File: config.mk
export PLATFORM = asap7
export DESIGN_NAME = lfsr_param
export DESIGN_NICKNAME = d
export VERILOG_FILES = /design/src/rtl/lfsr_pkg.sv /design/src/rtl/lfsr_next.sv /design/src/rtl/lfsr_param.sv
export SDC_FILE = /design/constraint.sdc
export NUM_CORES = 1
export LEC_CHECK = 0
export BUFFER_PORTS_ARGS = -buffer_cell BUFx2_ASAP7_75t_R
export CAP_MARGIN = 20
export CELL_PAD_IN_SITES_DETAIL_PLACEMENT = 1
export CELL_PAD_IN_SITES_GLOBAL_PLACEMENT = 1
export CORE_ASPECT_RATIO = 0.7
export CORE_MARGIN = 1
export CORE_UTILIZATION = 44
export CORNER = BC
export DETAILED_ROUTE_END_ITERATION = 10
export PLACE_DENSITY_LB_ADDON = 0.05
export SYNTH_ARGS = -nofsm -noshare
export SYNTH_HDL_FRONTEND = slang
export SYNTH_SLANG_ARGS = --single-unit
File: constraint.sdc
# times in ps, capacitances in fF
create_clock -name clk -period 245 [get_ports clk]
set_clock_uncertainty 10 [all_clocks]
set_input_delay 24.5 -clock clk [delete_from_list [all_inputs] [get_ports clk]]
set_output_delay 24.5 -clock clk [all_outputs]
set_load 5 [all_outputs]
File: src/rtl/lfsr_pkg.sv
// rtl/lfsr_pkg.sv - shared mode encodings and default tap masks for lfsr_param
package lfsr_pkg;

    // Step-function selector as sampled on the mode input
    localparam logic MODE_FIB = 1'b0;
    localparam logic MODE_GAL = 1'b1;

    // Maximal-length defaults; Fibonacci masks select state bits XORed into the MSB,
    // Galois masks are toggled into the right-shifted state when bit 0 falls out
    localparam logic [3:0]  FIB_TAPS_4  = 4'b0011;
    localparam logic [3:0]  GAL_TAPS_4  = 4'b1001;
    localparam logic [7:0]  FIB_TAPS_8  = 8'b0001_1101;
    localparam logic [7:0]  GAL_TAPS_8  = 8'b1011_1000;
    localparam logic [15:0] FIB_TAPS_16 = 16'h6801;
    localparam logic [15:0] GAL_TAPS_16 = 16'hB400;

    localparam logic [3:0]  RESET_SEED_4 = 4'b0001;

endpackage

File: src/rtl/lfsr_next.sv
// rtl/lfsr_next.sv - combinational one-step LFSR next-state function
module lfsr_next
    import lfsr_pkg::*;
#(
    parameter int               WIDTH    = 4,
    parameter logic [WIDTH-1:0] FIB_TAPS = FIB_TAPS_4,
    parameter logic [WIDTH-1:0] GAL_TAPS = GAL_TAPS_4
) (
    input  logic [WIDTH-1:0] cur,
    input  logic             mode,
    output logic [WIDTH-1:0] nxt
);

    logic             fib_fb;
    logic [WIDTH-1:0] fib_nxt;
    logic [WIDTH-1:0] gal_nxt;

    // Both step forms are computed every cycle; mode only picks which one is used
    always_comb begin
        fib_fb  = ^(cur & FIB_TAPS);
        fib_nxt = {fib_fb, cur[WIDTH-1:1]};
        gal_nxt = {1'b0, cur[WIDTH-1:1]} ^ ({WIDTH{cur[0]}} & GAL_TAPS);
        nxt     = (mode == MODE_GAL) ? gal_nxt : fib_nxt;
    end

endmodule

File: src/rtl/lfsr_param.sv
// rtl/lfsr_param.sv - parametrised Fibonacci/Galois LFSR with lock-up recovery and period monitor
module lfsr_param
    import lfsr_pkg::*;
#(
    parameter int               WIDTH      = 4,
    parameter logic [WIDTH-1:0] FIB_TAPS   = FIB_TAPS_4,
    parameter logic [WIDTH-1:0] GAL_TAPS   = GAL_TAPS_4,
    parameter logic [WIDTH-1:0] RESET_SEED = RESET_SEED_4
) (
    input  logic             clk,
    input  logic             reset,
    input  logic             load,
    input  logic [WIDTH-1:0] seed,
    input  logic             enable,
    input  logic             mode,
    output logic [WIDTH-1:0] state,
    output logic             serial_out,
    output logic             lockup,
    output logic             wrap,
    output logic [WIDTH-1:0] period
);

    localparam logic [WIDTH-1:0] CNT_MAX = '1;
    localparam logic [WIDTH-1:0] ONE     = WIDTH'(1);

    logic [WIDTH-1:0] state_q;
    logic [WIDTH-1:0] seed_q;
    logic [WIDTH-1:0] cnt_q;
    logic [WIDTH-1:0] period_q;
    logic             wrap_q;
    logic [WIDTH-1:0] step_nxt;

    lfsr_next #(
        .WIDTH    (WIDTH),
        .FIB_TAPS (FIB_TAPS),
        .GAL_TAPS (GAL_TAPS)
    ) u_next (
        .cur  (state_q),
        .mode (mode),
        .nxt  (step_nxt)
    );

    // State, reference seed, step counter and period monitor; load beats enable beats hold
    always_ff @(posedge clk or negedge reset) begin
        if (!reset) begin
            state_q  <= RESET_SEED;
            seed_q   <= RESET_SEED;
            cnt_q    <= '0;
            period_q <= '0;
            wrap_q   <= 1'b0;
        end else if (load) begin
            state_q <= seed;
            seed_q  <= seed;
            cnt_q   <= '0;
            wrap_q  <= 1'b0;
        end else if (enable) begin
            if (state_q == '0) begin
                // All-zero is a fixed point of both step forms, so restart the sequence
                state_q <= RESET_SEED;
                seed_q  <= RESET_SEED;
                cnt_q   <= '0;
                wrap_q  <= 1'b0;
            end else begin
                state_q <= step_nxt;
                if (step_nxt == seed_q) begin
                    wrap_q   <= 1'b1;
                    period_q <= cnt_q + ONE;
                    cnt_q    <= '0;
                end else begin
                    wrap_q <= 1'b0;
                    if (cnt_q != CNT_MAX) begin
                        cnt_q <= cnt_q + ONE;
                    end
                end
            end
        end else begin
            wrap_q <= 1'b0;
        end
    end

    assign state      = state_q;
    assign serial_out = state_q[0];
    assign lockup     = (state_q == '0);
    assign wrap       = wrap_q;
    assign period     = period_q;

endmodule

## Word level (Yosys, flattened, before mapping)

Index checks and enable logic that the tools add are counted.

- Multiplexer cells: 16
- Bitwise operators: 3
- Add/subtract/negate cells: 1
- Reduce and logical (&&, ||, !) cells: 8
- Eq/ne operators: 2

Operator list:

| kind | count |
|---|---|
| $mux 4 | 12 |
| $add 4x1->4 const B | 1 |
| $eq 4x4->1 | 1 |
| $logic_not 4->1 | 1 |
| $mux 1 | 4 |
| $ne 4x4->1 const B | 1 |
| $reduce_and 2->1 | 2 |
| $reduce_and 4->1 | 1 |
| $reduce_bool 2->1 | 2 |
| $reduce_bool 4->1 | 1 |
| $reduce_xor 4->1 | 1 |
| $xor 3x4->4 | 1 |
| $not 1->1 | 2 |

- Bits of input ports: 9
- Flip-flop bits (word level): 17
- Output and inout port bits: 11
- Logic and storage cells: 35

## Depth between registers and ports, before layout

Gate-level depths: netlist (run 1).

- Depth in word-level cells: 7
- Mapped depth: 6
- Gate-level depth less buffers: 5

## Cells and area by module

Synthesis (run 1) repeated with hierarchy kept, for this count alone.

- Cell total of the unflattened synthesis: 97
- Area total of the unflattened synthesis: 14.332 um2

Modules (own cells, without submodules):

| module | times used | area an instance (um2) | cells an instance |
|---|---|---|---|
| lfsr_param | 1 | 13.545 | 90 |
| lfsr_next | 1 | 0.787 | 7 |

## Least setup slack after synthesis (run 1)

No wires, ideal clock.

- Kind: reg-to-reg
- From: register state_q[1], in the netlist state[1]
- To: register period_q[0], in the netlist period[0]
- Arrival: 174.7 ps
- Stages on the path, launching flop included: 6
- Buffers on the path: 0
- Required time: 220.3 ps
- Setup time: 14.7 ps
- Period minus slack after synthesis: 199.4 ps
- Setup slack: 45.6 ps
- Path through: DFFASRHQNx1 INVx3 OA211x2 OR5x2 NOR2x2 OA21x2

- Word-level cells in the longest chain between the ends: 4
- Elaborated cells on any way between the ends: 7

Ends and longest elaborated chain:

| element | line | text |
|---|---|---|
| start: declaration | lfsr_param.sv:26 | `logic [WIDTH-1:0] state_q;` |
| start signal: assignment | lfsr_param.sv:64 | `state_q <= step_nxt;` |
| $reduce_xor 4->1 or $xor 3x4->4 (tied branches) | lfsr_next.sv:20, lfsr_next.sv:22 |  |
| $mux 4 | lfsr_next.sv:23 | `nxt = (mode == MODE_GAL) ? gal_nxt : fib_nxt;` |
| $eq 4x4->1 | lfsr_param.sv:65 | `if (step_nxt == seed_q) begin` |
| $reduce_and 4->1 (no source line) * | -- |  |
| end signal: assignment | lfsr_param.sv:67 | `period_q <= cnt_q + ONE;` |
| end: declaration | lfsr_param.sv:29 | `logic [WIDTH-1:0] period_q;` |

Every way passes the cells marked *; elsewhere a longest branch is shown, timed or not.
A chain may end at the register's enable or synchronous reset.

## Worst setup path after layout (run 1)

- From: register state_q[0], in the netlist state[0]
- To: register period_q[0], in the netlist period[0]

The elaborated chain is that of the path after synthesis.

==> impl_table.tex, run 1 <==
\begin{tabular}{lr}
\hline
Metric & Value \\
\hline
\multicolumn{2}{l}{\textbf{Die}} \\
\quad Num ports & 20 \\
\quad Floorplan Core Area & 34.12 um2 \\
\quad Initial Util & 45.43\% \\
\quad Number of cell rows & 18 \\
\quad Die area & 63.33 um2 \\
\quad Die X & 9.093 um \\
\quad Vertical die dimension & 6.965 um \\
\multicolumn{2}{l}{\textbf{Min path}} \\
\quad Worst-case hold path end point & state[1]\$\_DFFE\_PN0P\_ \\
\quad Hold Startpoint & seed[1] \\
\quad Hold Path Depth & 3 \\
\quad Classification of the worst-slack hold path & primary input to flop \\
\multicolumn{2}{l}{\textbf{Clocking}} \\
\quad Post\_cts resized & 0 \\
\quad Number of clock sinks seen by CTS & 17 \\
\quad Clock latency on the worst-skew pair & 33 ps \\
\quad Number of buffers inserted by hold repair at cts & 9 \\
\quad Clock root buffer & BUFx2\_ASAP7\_75t\_R \\
\quad Buffers from clock root to sink, at most & 2 \\
\quad CTS clk-pin slew, worst paths & 22 ps \\
\quad TritonCTS clock tree & built \\
\quad Number of levels the H-tree was split into & 1 \\
\quad TritonCTS buffer count & 3 \\
\quad Postcts setup bufs & 0 \\
\multicolumn{2}{l}{\textbf{Logic synthesis}} \\
\quad Warnings from Yosys & 1 \\
\quad Distinct cell type count after synthesis & 29 \\
\quad Biggest area contributors in the synthesized netlist & DFFASRHQNx1\_ASAP7\_75t\_R 42\%, INVx1\_ASAP7\_75t\_R 4.8\%, OA21x2\_ASAP7\_75t\_R 4.6\% \\
\quad Sequential element share of the synthesized area & a little over 40\% \\
\quad Synth Cell Area & $\sim$15 um2 \\
\quad Leading area contributor after synthesis & DFFASRHQNx1\_ASAP7\_75t\_R \\
\quad Cell types with the highest counts after synthesis & 17 x DFFASRHQNx1\_ASAP7\_75t\_R, 17 x INVx1\_ASAP7\_75t\_R, 8 x OR3x1\_ASAP7\_75t\_R, 7 x AO21x1\_ASAP7\_75t\_R, 7 x OA21x2\_ASAP7\_75t\_R \\
\quad Count of state elements after synthesis & 17 \\
\quad Ys flop type & DFFASRHQNx1\_ASAP7\_75t\_R \\
\quad Post-synthesis cell count & 111 \\
\quad Avg Inst Size Synth & 0.1396 um2 \\
\quad Proportion of synthesized flip-flops having asynchronous set or reset & 100.0\% \\
\quad Top cell type's share of synthesized area & 41.58\% \\
\multicolumn{2}{l}{\textbf{Critical path}} \\
\quad Number of cells traversed by the worst register-to-register path & 5 \\
\quad Startpoint type of the worst setup path & flop \\
\quad Cell-by-cell trace of the critical path & XNOR2x1 -> XNOR2x2 -> OR3x2 -> NOR2x2 -> OA21x2 \\
\quad Data arrival time of the critical path & 216 ps \\
\quad Beginning of the worst register-to-register path & state[0]\$\_DFFE\_PN1P\_ \\
\quad Top Family by Delay on Critical Path & flip-flops \\
\quad Longest individual stage delay on the worst path & 68 ps \\
\quad Crit Path Class & flop to flop \\
\quad Endpoint kind of the worst setup timing path & flop \\
\quad Number of buffer and inverter stages on the critical path & 0 \\
\quad Required time worst endpoint & 256 ps \\
\quad Cell type of the slowest stage on the worst timing path & DFFASRHQNx1\_ASAP7\_75t\_R \\
\quad Endpoint of the lowest-slack register-to-register path & period[0]\$\_DFFE\_PN0P\_ \\
\quad Minimum setup slack among reg-to-reg paths & 40 ps \\
\quad Startpoint of the worst setup timing path & state[0]\$\_DFFE\_PN1P\_ \\
\quad Critical path peak fanout & 8 \\
\multicolumn{2}{l}{\textbf{Routing}} \\
\quad Number of design-rule violations left by the first detailed-router iteration & 28 \\
\quad WL per Instance & between 1.5 and 2 um \\
\quad Router iterations before antenna repair & 2 \\
\quad Antenna Nets Post-Route & 0 \\
\quad Drt total wl & 314 um \\
\quad Number of remaining DRC errors & 0 \\
\quad Detailed-route via count & 1159 \\
\quad Average via count per standard cell & 6.165 \\
\multicolumn{2}{l}{\textbf{STA}} \\
\quad Minimum clock period after layout & 205.4 ps \\
\quad Slew HR & between 80\% and 90\% \\
\quad Number of slew-limit violations in the final report & 0 \\
\quad Fin. Hold Viols & 0 \\
\quad Unrepaired setup endpoints after global routing & false \\
\quad Tcrit/Tclk final & 83.83\% \\
\quad Max Freq & 4869 MHz \\
\quad Final setup TNS & 0 ps \\
\quad Least-Margin Pin Slew & 60.93 ps \\
\quad Setup-failing EPs final & 0 \\
\multicolumn{2}{l}{\textbf{Cells and area}} \\
\quad Antenna Diode Count & 0 \\
\quad Fraction of layout cells with a size suffix above 1 & 42.76\% \\
\quad Footprint of the multi-input gates & 7.552 um2 \\
\quad Fill cells & 263 \\
\quad Final \#Nets & 162 \\
\quad Synthesis-to-layout area growth & 22.57\% \\
\quad Final cell count without fillers & 188 \\
\quad Sequential cell area & 6.444 um2 \\
\quad Final design utilization & 55.68\% \\
\multicolumn{2}{l}{\textbf{Global routing}} \\
\quad Maximum number of pins on one net before global-route repair & 16 \\
\quad Vias in the first global route & 1097 \\
\quad First-pass GRT wire length & 535 um \\
\quad Total congestion overflow & 0 \\
\quad GRT Overall Usage & between 6 and 7\% \\
\multicolumn{2}{l}{\textbf{Place}} \\
\quad Number of instances in the placed design & roughly 180 \\
\quad Post-detail-place hpwl & roughly 230 um \\
\quad Number of buffers added on ports & 19 \\
\quad GPL Wtd Cong & 0.4855 \\
\multicolumn{2}{l}{\textbf{Power}} \\
\quad Leak pwr & slightly below 0.009 uW \\
\quad IR drop worst, VDD & 3404 uV \\
\quad Power per unit of standard cell area & roughly 18000 nW/um2 \\
\multicolumn{2}{l}{\textbf{Run}} \\
\quad Max-cap violation count & 0 \\
\multicolumn{2}{l}{\textbf{Status}} \\
\quad Outcome & complete, no violations \\
\hline
\end{tabular}
-- logic make-up after synthesis --
group / synth area share (%)
AO/OA/AOI/OAI: 22.77
XOR/XNOR: 8.373
buffers and inverters: 9.407
flip-flops: 41.58
other: 0.2822
AND/OR/NAND/NOR: 17.59
-- cell type report --
cell class | instances | area share (%)
Clock buffer | 4 | 1.535
Tap cell | 36 | 5.526
Multi-Input combinational cell | 67 | 39.75
Tie cell | 17 | 3.914
Timing Repair Buffer | 28 | 10.74
Inverter | 19 | 4.605
Sequential cell | 17 | 33.92
-- report_power, final --
group	leakage, uW	switching [uW]	internal [uW]
registers	0.00194	20.7	116
logic	0.00668	79.9	73.1
clock network	0.000174	33.3	21.8
-- state kept, by name, indices dropped and copies added, names as in the netlist --
signal / count
cnt_q: 4
period: 4
seed_q: 4
state: 4
wrap: 1
-- through the flow --
step           total power, uW  instance area (um2)  hold WS [ps]  setup WS [ps]
3_5_place_dp             289.0                18.05         22.82          42.54
5_1_grt                  357.7                19.00         2.319          32.97
4_1_cts                  347.6                19.00         2.752          40.16
3_3_place_gp             287.8                18.05         22.54          44.41
6_report                 344.5                19.00         3.737          39.61
2_1_floorplan            260.8                16.20        -11.29          45.57
-- worst max-delay path by stage --
stage,endpoint,slack (ps),depth (start not counted)
global placement,period[2]$_DFFE_PN0P_,44,5
global route,cnt_q[1]$_DFFE_PN0P_,33,5
floorplan,period[0]$_DFFE_PN0P_,46,5
CTS,period[2]$_DFFE_PN0P_,40,5
detailed placement,period[2]$_DFFE_PN0P_,43,5
finish,period[0]$_DFFE_PN0P_,40,5
-- worst reg2reg max path, stage delays in order (launching register included) --
cell,delay (ps)
DFFASRHQNx1_ASAP7_75t_R,68
XNOR2x1_ASAP7_75t_R,24
XNOR2x2_ASAP7_75t_R,29
OR3x2_ASAP7_75t_R,32
NOR2x2_ASAP7_75t_R,14
OA21x2_ASAP7_75t_R,18
-- layer usage --
metal / GRT usage [%] / routed length (um) / part of all wire (%) / up-vias
M5: 2.193 / 12 / 3.8 / 0
M7: 0 / 0 / 0 / -
M1: - / - / - / 432
M4: 2.767 / 32 / 10 / 15
M3: 11.83 / 140 / 45 / 56
M6: 0 / 0 / 0 / 0
M2: 16.34 / 128 / 41 / 656
-- cells in the final DEF (no fill, tap or decap), drive strengths merged, types with 5 or more instances in the layout --
master | synthesis | layout
DFFASRHQN | 17 | 17
OA21 | 7 | 7
NOR2 | 6 | 6
OA211 | 5 | 5
BUF | 7 | 32
AO21 | 7 | 7
INV | 19 | 19
TIEHI | 1 | 17
OR3 | 10 | 10
Note: power is estimated with default switching activity, not from simulation.
==> inputs of run 2 (changes only) <==
- ABC_AREA: unset -> 1
- CORE_UTILIZATION: 44 -> 40
- clock period: 245 -> 180 ps (I/O delays scaled with it)
==> run 2 against run 1 <==
Net effect: the run now ends with negative setup slack unresolved; count of clock-buffer cells in the layout did not move; worst hold slack got worse by 2.2 ps; synthesized cell count rose by 6.3%; sequential power rose by 9.6%; register-to-register slack got worse by 61 ps; fmax rose by 1.9%; die area rose by 8.6%; area after synthesis rose by 1.5%; sequential share of layout area fell by 2.8 points; sequential cell count did not move; non-clock buffer count rose by 6; largest power group unchanged.
==> impl_table.tex, run 2 <==
\begin{tabular}{lr}
\hline
Metric & Value \\
\hline
\multicolumn{2}{l}{\textbf{Status}} \\
\quad Outcome & finished with violations (was complete, no violations) \\
\quad Violated checks & negative setup slack \\
\multicolumn{2}{l}{\textbf{Clocking}} \\
\quad Clock root buffer & BUFx2\_ASAP7\_75t\_R (unchanged) \\
\quad Buffers from clock root to sink, at most & 2 (unchanged) \\
\quad Clock latency on the worst-skew pair & 34 ps (was 33 ps) \\
\quad Number of clock sinks seen by CTS & 17 (unchanged) \\
\quad TritonCTS buffer count & 3 (unchanged) \\
\quad Number of levels the H-tree was split into & 1 (unchanged) \\
\quad CTS clk-pin slew, worst paths & 24 ps (was 22 ps) \\
\quad TritonCTS clock tree & built (unchanged) \\
\multicolumn{2}{l}{\textbf{Cells and area}} \\
\quad Final \#Nets & 181 (was 162) \\
\quad Synthesis-to-layout area growth & 31.69\% (was 22.57\%) \\
\quad Post-layout instance area & 20.72 um2 (was 19.00 um2) \\
\quad Final design utilization & 54.20\% (was 55.68\%) \\
\quad Final cell count without fillers & 209 (was 188) \\
\quad Fraction of layout cells with a size suffix above 1 & 36.26\% (was 42.76\%) \\
\quad Antenna Diode Count & 0 (unchanged) \\
\quad Sequential cell area & 6.444 um2 (unchanged) \\
\quad Footprint of the multi-input gates & 7.786 um2 (was 7.552 um2) \\
\quad Commonest non-fill, non-tap cell in the layout & BUFx2\_ASAP7\_75t\_R (unchanged) \\
\quad Fill cells & 302 (was 263) \\
\quad Most used cells in the layout excluding fill and tap cells & 27 x BUFx2\_ASAP7\_75t\_R, 26 x INVx1\_ASAP7\_75t\_R, 18 x OAI21x1\_ASAP7\_75t\_R (was 32 x BUFx2\_ASAP7\_75t\_R, 17 x INVx1\_ASAP7\_75t\_R, 17 x DFFASRHQNx1\_ASAP7\_75t\_R, 17 x TIEHIx1\_ASAP7\_75t\_R, 8 x OR3x1\_ASAP7\_75t\_R) \\
\multicolumn{2}{l}{\textbf{Logic synthesis}} \\
\quad Dominant combinational cell family by area after synthesis & compound AO/OA/AOI/OAI gates (unchanged) \\
\quad Avg Inst Size Synth & 0.1333 um2 (was 0.1396 um2) \\
\quad Ys flop type & DFFASRHQNx1\_ASAP7\_75t\_R (unchanged) \\
\quad Share of the synthesized netlist area taken by xor and xnor gates & 8.341\% (was 8.373\%) \\
\quad Adder and majority cell fraction of the synthesized area & 0\% (unchanged) \\
\quad Synth Cell Area & 15.73 um2 (was 15.50 um2) \\
\quad Distinct cell type count after synthesis & 21 (was 29) \\
\quad Count of state elements after synthesis & 17 (unchanged) \\
\quad Compound-cell area share of the yosys netlist & 24.37\% (was 22.77\%) \\
\quad Sequential element share of the synthesized area & 40.96\% (was 41.58\%) \\
\quad Top cell type's share of synthesized area & 40.96\% (was 41.58\%) \\
\quad Basic-gate share of the synthesized area counting and, or, nand and nor cells & 16.77\% (was 17.59\%) \\
\quad Warnings from Yosys & 1 (unchanged) \\
\quad Cell types with the highest counts after synthesis & 29 x INVx1\_ASAP7\_75t\_R, 18 x OAI21x1\_ASAP7\_75t\_R, 17 x DFFASRHQNx1\_ASAP7\_75t\_R, 8 x AND2x2\_ASAP7\_75t\_R (was 17 x DFFASRHQNx1\_ASAP7\_75t\_R, 17 x INVx1\_ASAP7\_75t\_R, 8 x OR3x1\_ASAP7\_75t\_R, 7 x AO21x1\_ASAP7\_75t\_R, 7 x OA21x2\_ASAP7\_75t\_R) \\
\quad Biggest area contributors in the synthesized netlist & DFFASRHQNx1\_ASAP7\_75t\_R 41\%, OAI21x1\_ASAP7\_75t\_R 13\%, INVx1\_ASAP7\_75t\_R 8.1\% (was DFFASRHQNx1\_ASAP7\_75t\_R 42\%, INVx1\_ASAP7\_75t\_R 4.8\%, OA21x2\_ASAP7\_75t\_R 4.6\%) \\
\quad Most used standard cell by instance count after synthesis & INVx1\_ASAP7\_75t\_R \\
\quad Leading area contributor after synthesis & DFFASRHQNx1\_ASAP7\_75t\_R (unchanged) \\
\quad Proportion of synthesized flip-flops having asynchronous set or reset & 100.0\% (unchanged) \\
\quad Post-synthesis cell count & 118 (was 111) \\
\multicolumn{2}{l}{\textbf{Routing}} \\
\quad WL per Instance & 1.526 um (was 1.670 um) \\
\quad Detailed-route via count & 1130 (was 1159) \\
\quad Router iterations before antenna repair & 2 (unchanged) \\
\quad Antenna Nets Post-Route & 0 (unchanged) \\
\quad Average via count per standard cell & 5.407 (was 6.165) \\
\quad Wire length on M2 & 141 um (was 128 um) \\
\quad Drt total wl & 319 um (was 314 um) \\
\quad Number of remaining DRC errors & 0 (unchanged) \\
\quad Number of design-rule violations left by the first detailed-router iteration & 27 (was 28) \\
\quad Routed wire length on M3 & 143 um (was 140 um) \\
\quad Highest Signal Layer & M5 (unchanged) \\
\quad M4 routed wirelength & 21 um (was 32 um) \\
\multicolumn{2}{l}{\textbf{Die}} \\
\quad Number of cell rows & 19 (was 18) \\
\quad Die area & 68.81 um2 (was 63.33 um2) \\
\quad Floorplan Core Area & 38.23 um2 (was 34.12 um2) \\
\quad Die X & 9.495 um (was 9.093 um) \\
\quad Vertical die dimension & 7.247 um (was 6.965 um) \\
\quad Num ports & 20 (unchanged) \\
\quad Initial Util & 41.15\% (was 45.43\%) \\
\multicolumn{2}{l}{\textbf{Critical path}} \\
\quad Number of cells traversed by the worst register-to-register path & 9 (was 5) \\
\quad Endpoint kind of the worst setup timing path & flop (unchanged) \\
\quad Minimum setup slack among reg-to-reg paths & -22 ps (was 40 ps) \\
\quad Endpoint of the lowest-slack register-to-register path & period[0]\$\_DFFE\_PN0P\_ (unchanged) \\
\quad Critical path peak fanout & 4 (was 8) \\
\quad Required time worst endpoint & 190 ps (was 256 ps) \\
\quad Startpoint type of the worst setup path & flop (unchanged) \\
\quad Crit Path Class & flop to flop (unchanged) \\
\quad Beginning of the worst register-to-register path & state[1]\$\_DFFE\_PN0P\_ (was state[0]\$\_DFFE\_PN1P\_) \\
\quad Data arrival time of the critical path & 212 ps (was 216 ps) \\
\multicolumn{2}{l}{\textbf{STA}} \\
\quad Tcrit/Tclk final & 112.0\% (was 83.83\%) \\
\quad Number of slew-limit violations in the final report & 0 (unchanged) \\
\quad Final setup TNS & -173.6 ps (was 0 ps) \\
\quad Unrepaired setup endpoints after global routing & true (was false) \\
\quad Max Freq & 4962 MHz (was 4869 MHz) \\
\quad Minimum clock period after layout & 201.5 ps (was 205.4 ps) \\
\quad Crit path setup slack, layout & -21.54 ps (was 39.61 ps) \\
\quad Slew HR & 79.55\% (was 80.96\%) \\
\quad Least-Margin Pin Slew & 65.44 ps (was 60.93 ps) \\
\quad Setup-failing EPs final & 14 (was 0) \\
\quad Fin. Hold Viols & 0 (unchanged) \\
\multicolumn{2}{l}{\textbf{Run}} \\
\quad Max-cap violation count & 0 (unchanged) \\
\multicolumn{2}{l}{\textbf{Global routing}} \\
\quad Total congestion overflow & 0 (unchanged) \\
\quad Maximum number of pins on one net before global-route repair & 18 (was 16) \\
\quad GRT Overall Usage & 6.316\% (was 6.684\%) \\
\quad Vias in the first global route & 1136 (was 1097) \\
\quad First-pass GRT wire length & 526 um (was 535 um) \\
\multicolumn{2}{l}{\textbf{Min path}} \\
\quad Classification of the worst-slack hold path & primary input to flop (unchanged) \\
\quad Hold Path Depth & 3 (unchanged) \\
\quad Hold Startpoint & seed[0] (was seed[1]) \\
\quad Worst-case hold path end point & state[0]\$\_DFFE\_PN1P\_ (was state[1]\$\_DFFE\_PN0P\_) \\
\multicolumn{2}{l}{\textbf{Place}} \\
\quad Worst-case setup slack after placement & -17.05 ps (was 42.54 ps) \\
\quad Number of buffers added on ports & 19 (unchanged) \\
\quad Post-detail-place hpwl & 252.9 um (was 230.3 um) \\
\quad Number of instances in the placed design & 196 (was 175) \\
\quad Cell area after placement & 19.46 um2 (was 18.05 um2) \\
\quad GPL Wtd Cong & 0.5294 (was 0.4855) \\
\multicolumn{2}{l}{\textbf{Power}} \\
\quad Power per unit of standard cell area & 23390 nW/um2 (was 18140 nW/um2) \\
\quad Leak pwr & 0.01021 uW (was 0.008795 uW) \\
\quad IR drop worst, VDD & 5431 uV (was 3404 uV) \\
\hline
\end{tabular}
## run 2: changes by cell type after synthesis, moves of 4 or more
cell and change:
AND2x2_ASAP7_75t_R +7, OR3x1_ASAP7_75t_R -8, OR2x2_ASAP7_75t_R -4, OAI22x1_ASAP7_75t_R -4, OA21x2_ASAP7_75t_R -6, OAI21x1_ASAP7_75t_R +18, INVx1_ASAP7_75t_R +12, OA211x2_ASAP7_75t_R -5
BUFx2_ASAP7_75t_R -5, AOI21x1_ASAP7_75t_R +5
## run 2: how the worst max path moves through the flow
stage / start / slack (ps) / depth (start not counted) / to
after floorplan: state[0]$_DFFE_PN1P_ / -16 / 7 / cnt_q[0]$_DFFE_PN0P_
after global placement: state[0]$_DFFE_PN1P_ / -15 / 8 / cnt_q[1]$_DFFE_PN0P_
after detailed placement: state[0]$_DFFE_PN1P_ / -17 / 8 / cnt_q[3]$_DFFE_PN0P_
after CTS: state[0]$_DFFE_PN1P_ / -20 / 8 / cnt_q[1]$_DFFE_PN0P_
after global routing: state[1]$_DFFE_PN0P_ / -30 / 8 / cnt_q[3]$_DFFE_PN0P_
final: state[1]$_DFFE_PN0P_ / -22 / 9 / period[0]$_DFFE_PN0P_
## run 2: final cells by class
cell class / instances / share of cell area, %
Timing Repair Buffer: 34 / 13.23
Inverter: 31 / 6.967
Multi-Input combinational cell: 68 / 37.58
Tie cell: 17 / 3.589
Clock buffer: 4 / 2.182
Tap cell: 38 / 5.348
Sequential cell: 17 / 31.10
## run 2: routing by layer
metal / up-vias / GRT usage (%)
M7: - / 0
M6: 0 / 0
M5: 0 / 2.154
M4: 16 / 2.404
M3: 42 / 11.35
M2: 623 / 15.24
M1: 449 / -
## run 2: critical path, cell delays in order (launching register included)
cell                     delay [ps]
DFFASRHQNx1_ASAP7_75t_R          52
BUFx3_ASAP7_75t_R                22
XNOR2x1_ASAP7_75t_R              16
AOI21x1_ASAP7_75t_R              15
NOR2x1_ASAP7_75t_R               11
OAI21x1_ASAP7_75t_R              14
NOR2x2_ASAP7_75t_R               16
INVx3_ASAP7_75t_R                12
OAI21x1_ASAP7_75t_R              10
OAI21x1_ASAP7_75t_R               6
## run 2: cell families (layout without fill, tap and decap cells)
logic type             count (synthesis)  count (layout)
flip-flops                            17              17
buffers and inverters                 32              69
XOR/XNOR                               8               8
AND/OR/NAND/NOR                       27              27
other                                  1              17
AO/OA/AOI/OAI                         33              33
## run 2: per-stage QoR
stage / power [uW] / hold slack, ps
after detailed placement: 368.6 / 16.47
after floorplan: 318.0 / -17.79
after CTS: 485.1 / 0.03456
after global routing: 502.0 / 0.1696
after global placement: 366.8 / 16.63
final: 484.6 / 1.540
## run 2: timing repair
action | CTS | global route
pin swaps | 10 | 5
setup buffers | 2 | 2
setup endpoints to repair | 12 | 15
hold buffers | 5 | 1
endpoints found under the hold margin | 22 | 2
gates resized for setup | 4 | 1
## run 2: report_power, final
group          total (uW)  switching (uW)  internal, uW
combinational         227             133          93.9
clock                 108            48.4          60.0
sequential            149            14.1           135
total                 485             196           289
==> inputs of run 3 (changes only) <==
- SETUP_SLACK_MARGIN: unset -> 5.0
==> run 3 against run 2 <==
Net effect: the flow still finishes with violations (negative setup slack); first-iteration DRC count decreased by 44%; wire length decreased by 4.1%; non-clock buffer count is 1 lower; sequential power about the same; total power fell by 6.7%; count of clock-buffer cells in the layout did not move; final cell count down 0.48%; critical path type unchanged; highest routed layer unchanged.
==> impl_table.tex, run 3 (synthesis gave the netlist of run 2 again) <==
\begin{tabular}{lr}
\hline
Metric & Value \\
\hline
\multicolumn{2}{l}{\textbf{Power}} \\
\quad Power per unit of standard cell area & 22010 nW/um2 (was 23390 nW/um2) \\
\quad Total Power Consumption & 452.2 uW (was 484.6 uW) \\
\quad IR drop worst, VDD & 4596 uV (was 5431 uV) \\
\quad Leak pwr & 0.01005 uW (was 0.01021 uW) \\
\multicolumn{2}{l}{\textbf{Clocking}} \\
\quad Number of levels the H-tree was split into & 1 (unchanged) \\
\quad Number of clock sinks seen by CTS & 17 (unchanged) \\
\quad CTS clk-pin slew, worst paths & 21 ps (was 24 ps) \\
\quad TritonCTS buffer count & 3 (unchanged) \\
\quad TritonCTS clock tree & built (unchanged) \\
\quad Clock latency on the worst-skew pair & 33 ps (was 34 ps) \\
\quad Clock root buffer & BUFx2\_ASAP7\_75t\_R (unchanged) \\
\quad Buffers from clock root to sink, at most & 2 (unchanged) \\
\multicolumn{2}{l}{\textbf{Critical path}} \\
\quad Critical path peak fanout & 4 (unchanged) \\
\quad Endpoint of the lowest-slack register-to-register path & cnt\_q[0]\$\_DFFE\_PN0P\_ (was period[0]\$\_DFFE\_PN0P\_) \\
\quad Longest individual stage delay on the worst path & 45 ps (was 52 ps) \\
\quad Startpoint type of the worst setup path & flop (unchanged) \\
\quad Most numerous cell on the critical path & AOI21x1\_ASAP7\_75t\_R (was OAI21x1\_ASAP7\_75t\_R) \\
\quad Minimum setup slack among reg-to-reg paths & -19 ps (was -22 ps) \\
\quad Cell type of the slowest stage on the worst timing path & DFFASRHQNx1\_ASAP7\_75t\_R (unchanged) \\
\quad Required time worst endpoint & 190 ps (about the same) \\
\quad Endpoint kind of the worst setup timing path & flop (unchanged) \\
\quad Beginning of the worst register-to-register path & state[0]\$\_DFFE\_PN1P\_ (was state[1]\$\_DFFE\_PN0P\_) \\
\quad Crit Path Class & flop to flop (unchanged) \\
\quad Number of cells traversed by the worst register-to-register path & 8 (was 9) \\
\quad Cell-by-cell trace of the critical path & BUFx6f -> XOR2x1 -> AOI21x1 -> XOR2x2 -> INVx2 -> AOI21x1 -> NAND2x1 -> OAI21x1 (was BUFx3 -> XNOR2x1 -> AOI21x1 -> NOR2x1 -> OAI21x1 -> NOR2x2 -> INVx3 -> OAI21x1 -> OAI21x1) \\
\quad Data arrival time of the critical path & 209 ps (was 212 ps) \\
\multicolumn{2}{l}{\textbf{Routing}} \\
\quad Number of remaining DRC errors & 0 (unchanged) \\
\quad Drt total wl & 306 um (was 319 um) \\
\quad WL per Instance & 1.471 um (was 1.526 um) \\
\quad Detailed-route via count & 1126 (was 1130) \\
\quad Antenna Nets Post-Route & 0 (unchanged) \\
\quad Number of design-rule violations left by the first detailed-router iteration & 15 (was 27) \\
\quad Router iterations before antenna repair & 2 (unchanged) \\
\quad Average via count per standard cell & 5.413 (was 5.407) \\
\multicolumn{2}{l}{\textbf{Global routing}} \\
\quad Vias in the first global route & 1140 (was 1136) \\
\quad M4 usage in global routing & 2.524\% (was 2.404\%) \\
\quad Maximum number of pins on one net before global-route repair & 18 (unchanged) \\
\quad Global routing's busiest layer & M2 (unchanged) \\
\quad Total congestion overflow & 0 (unchanged) \\
\quad Global routing usage on M2 & 14.95\% (was 15.24\%) \\
\quad GRT Overall Usage & 6.066\% (was 6.316\%) \\
\quad First-pass GRT wire length & 515 um (was 526 um) \\
\quad M3 usage in global routing & 10.91\% (was 11.35\%) \\
\multicolumn{2}{l}{\textbf{Min path}} \\
\quad Classification of the worst-slack hold path & primary input to asynchronous set/reset pin (was primary input to flop) \\
\multicolumn{2}{l}{\textbf{Status}} \\
\quad Violated checks & negative setup slack (unchanged) \\
\quad Outcome & finished with violations (unchanged) \\
\multicolumn{2}{l}{\textbf{STA}} \\
\quad Number of slew-limit violations in the final report & 0 (unchanged) \\
\quad Setup-failing EPs final & 10 (was 14) \\
\quad Minimum hold slack & 2.586 ps (was 1.540 ps) \\
\quad Tcrit/Tclk final & 110.8\% (was 112.0\%) \\
\quad Max Freq & 5016 MHz (was 4962 MHz) \\
\quad Minimum clock period after layout & 199.4 ps (was 201.5 ps) \\
\quad Unrepaired setup endpoints after global routing & true (unchanged) \\
\quad Crit path setup slack, layout & -19.35 ps (was -21.54 ps) \\
\quad Fin. Hold Viols & 0 (unchanged) \\
\quad Slew HR & 80.72\% (was 79.55\%) \\
\quad Least-Margin Pin Slew & 61.69 ps (was 65.44 ps) \\
\multicolumn{2}{l}{\textbf{Run}} \\
\quad Max-cap violation count & 0 (unchanged) \\
\multicolumn{2}{l}{\textbf{Place}} \\
\quad Post-detail-place hpwl & 252.7 um (was 252.9 um) \\
\quad Number of buffers added on ports & 19 (unchanged) \\
\quad GPL Wtd Cong & 0.5298 (was 0.5294) \\
\multicolumn{2}{l}{\textbf{Die}} \\
\quad Initial Util & 41.15\% (unchanged) \\
\quad Die area & 68.81 um2 (unchanged) \\
\quad Die X & 9.495 um (unchanged) \\
\quad Num ports & 20 (unchanged) \\
\quad Vertical die dimension & 7.247 um (unchanged) \\
\quad Number of cell rows & 19 (unchanged) \\
\quad Floorplan Core Area & 38.23 um2 (unchanged) \\
\multicolumn{2}{l}{\textbf{Cells and area}} \\
\quad Final \#Nets & 180 (was 181) \\
\quad Antenna Diode Count & 0 (unchanged) \\
\quad Fill cells & 288 (was 302) \\
\quad Synthesis-to-layout area growth & 30.58\% (was 31.69\%) \\
\quad Commonest non-fill, non-tap cell in the layout & BUFx2\_ASAP7\_75t\_R (unchanged) \\
\quad Most used cells in the layout excluding fill and tap cells & 27 x BUFx2\_ASAP7\_75t\_R, 26 x INVx1\_ASAP7\_75t\_R, 18 x OAI21x1\_ASAP7\_75t\_R (unchanged) \\
\quad Fraction of layout cells with a size suffix above 1 & 35.88\% (was 36.26\%) \\
\hline
\end{tabular}
## run 3: layout make-up
type                    instances  area (um2)  area share [%]
clock buffers                   4      0.2916           1.419
repair buffers                 33       2.726           13.27
inverters                      31       1.443           7.026
well taps                      38       1.108           5.394
multi-input cells              68       7.786           37.90
tie cells                      17      0.7436           3.620
flip-flops and latches         17       6.444           31.37
## run 3: worst max path at each step
stage                     slack, ps  depth (start not counted)            startpoint              endpoint
after global routing            -22                          8  state[0]$_DFFE_PN1P_  cnt_q[3]$_DFFE_PN0P_
after global placement          -15                          8  state[0]$_DFFE_PN1P_  cnt_q[1]$_DFFE_PN0P_
after detailed placement        -18                          8  state[0]$_DFFE_PN1P_  cnt_q[3]$_DFFE_PN0P_
after floorplan                 -16                          7  state[0]$_DFFE_PN1P_  cnt_q[0]$_DFFE_PN0P_
after CTS                       -19                          8  state[0]$_DFFE_PN1P_  cnt_q[1]$_DFFE_PN0P_
final                           -19                          8  state[0]$_DFFE_PN1P_  cnt_q[0]$_DFFE_PN0P_
## run 3: layer usage
metal	up-vias	wire, um
M1	448	-
M2	625	141
M3	37	136
M4	16	19
M5	0	8
M6	0	0
M7	-	0
## run 3: critical path, delay by kind of cell (launching register included)
| family | cells | cell delay, ps |
|---|---|---|
| xor gates and xnor gates | 2 | 50 |
| DFF | 1 | 45 |
| AOI/OAI and AO/OA | 3 | 43 |
| buffers and inverters | 2 | 25 |
| and+or+nand+nor | 1 | 11 |
## run 3: per-stage QoR
| step | setup TNS (ps) | util (%) | setup WS, ps | instances | cell area (um2) |
|---|---|---|---|---|---|
| after floorplan | -114.6 | - | -15.92 | 134 | 16.48 |
| after global placement | -109.8 | 50.95 | -14.69 | 196 | 19.48 |
| after detailed placement | -122.3 | 50.95 | -18.06 | 196 | 19.48 |
| after CTS | -147.4 | 53.74 | -18.56 | 208 | 20.54 |
| after global routing | -199.0 | 53.74 | -22.46 | 208 | 20.54 |
| final | -150.5 | 53.74 | -19.35 | 208 | 20.54 |
## run 3: what timing repair did
item                                    in CTS  in global routing
pin swaps                                   11                  8
hold endpoints to repair                    21                  0
hold buffers                                 5                  0
setup buffers                                3                  0
endpoints found under the setup margin      14                 15
resized for setup                            4                  0
## run 3: where the power goes
| group | switching (uW) | leakage, uW | total (uW) | internal (uW) |
|---|---|---|---|---|
| clock | 44.8 | 0.000174 | 74.6 | 29.7 |
| combinational | 133 | 0.00801 | 228 | 95.0 |
| sequential | 14.3 | 0.00187 | 149 | 135 |
| total | 192 | 0.0101 | 452 | 260 |
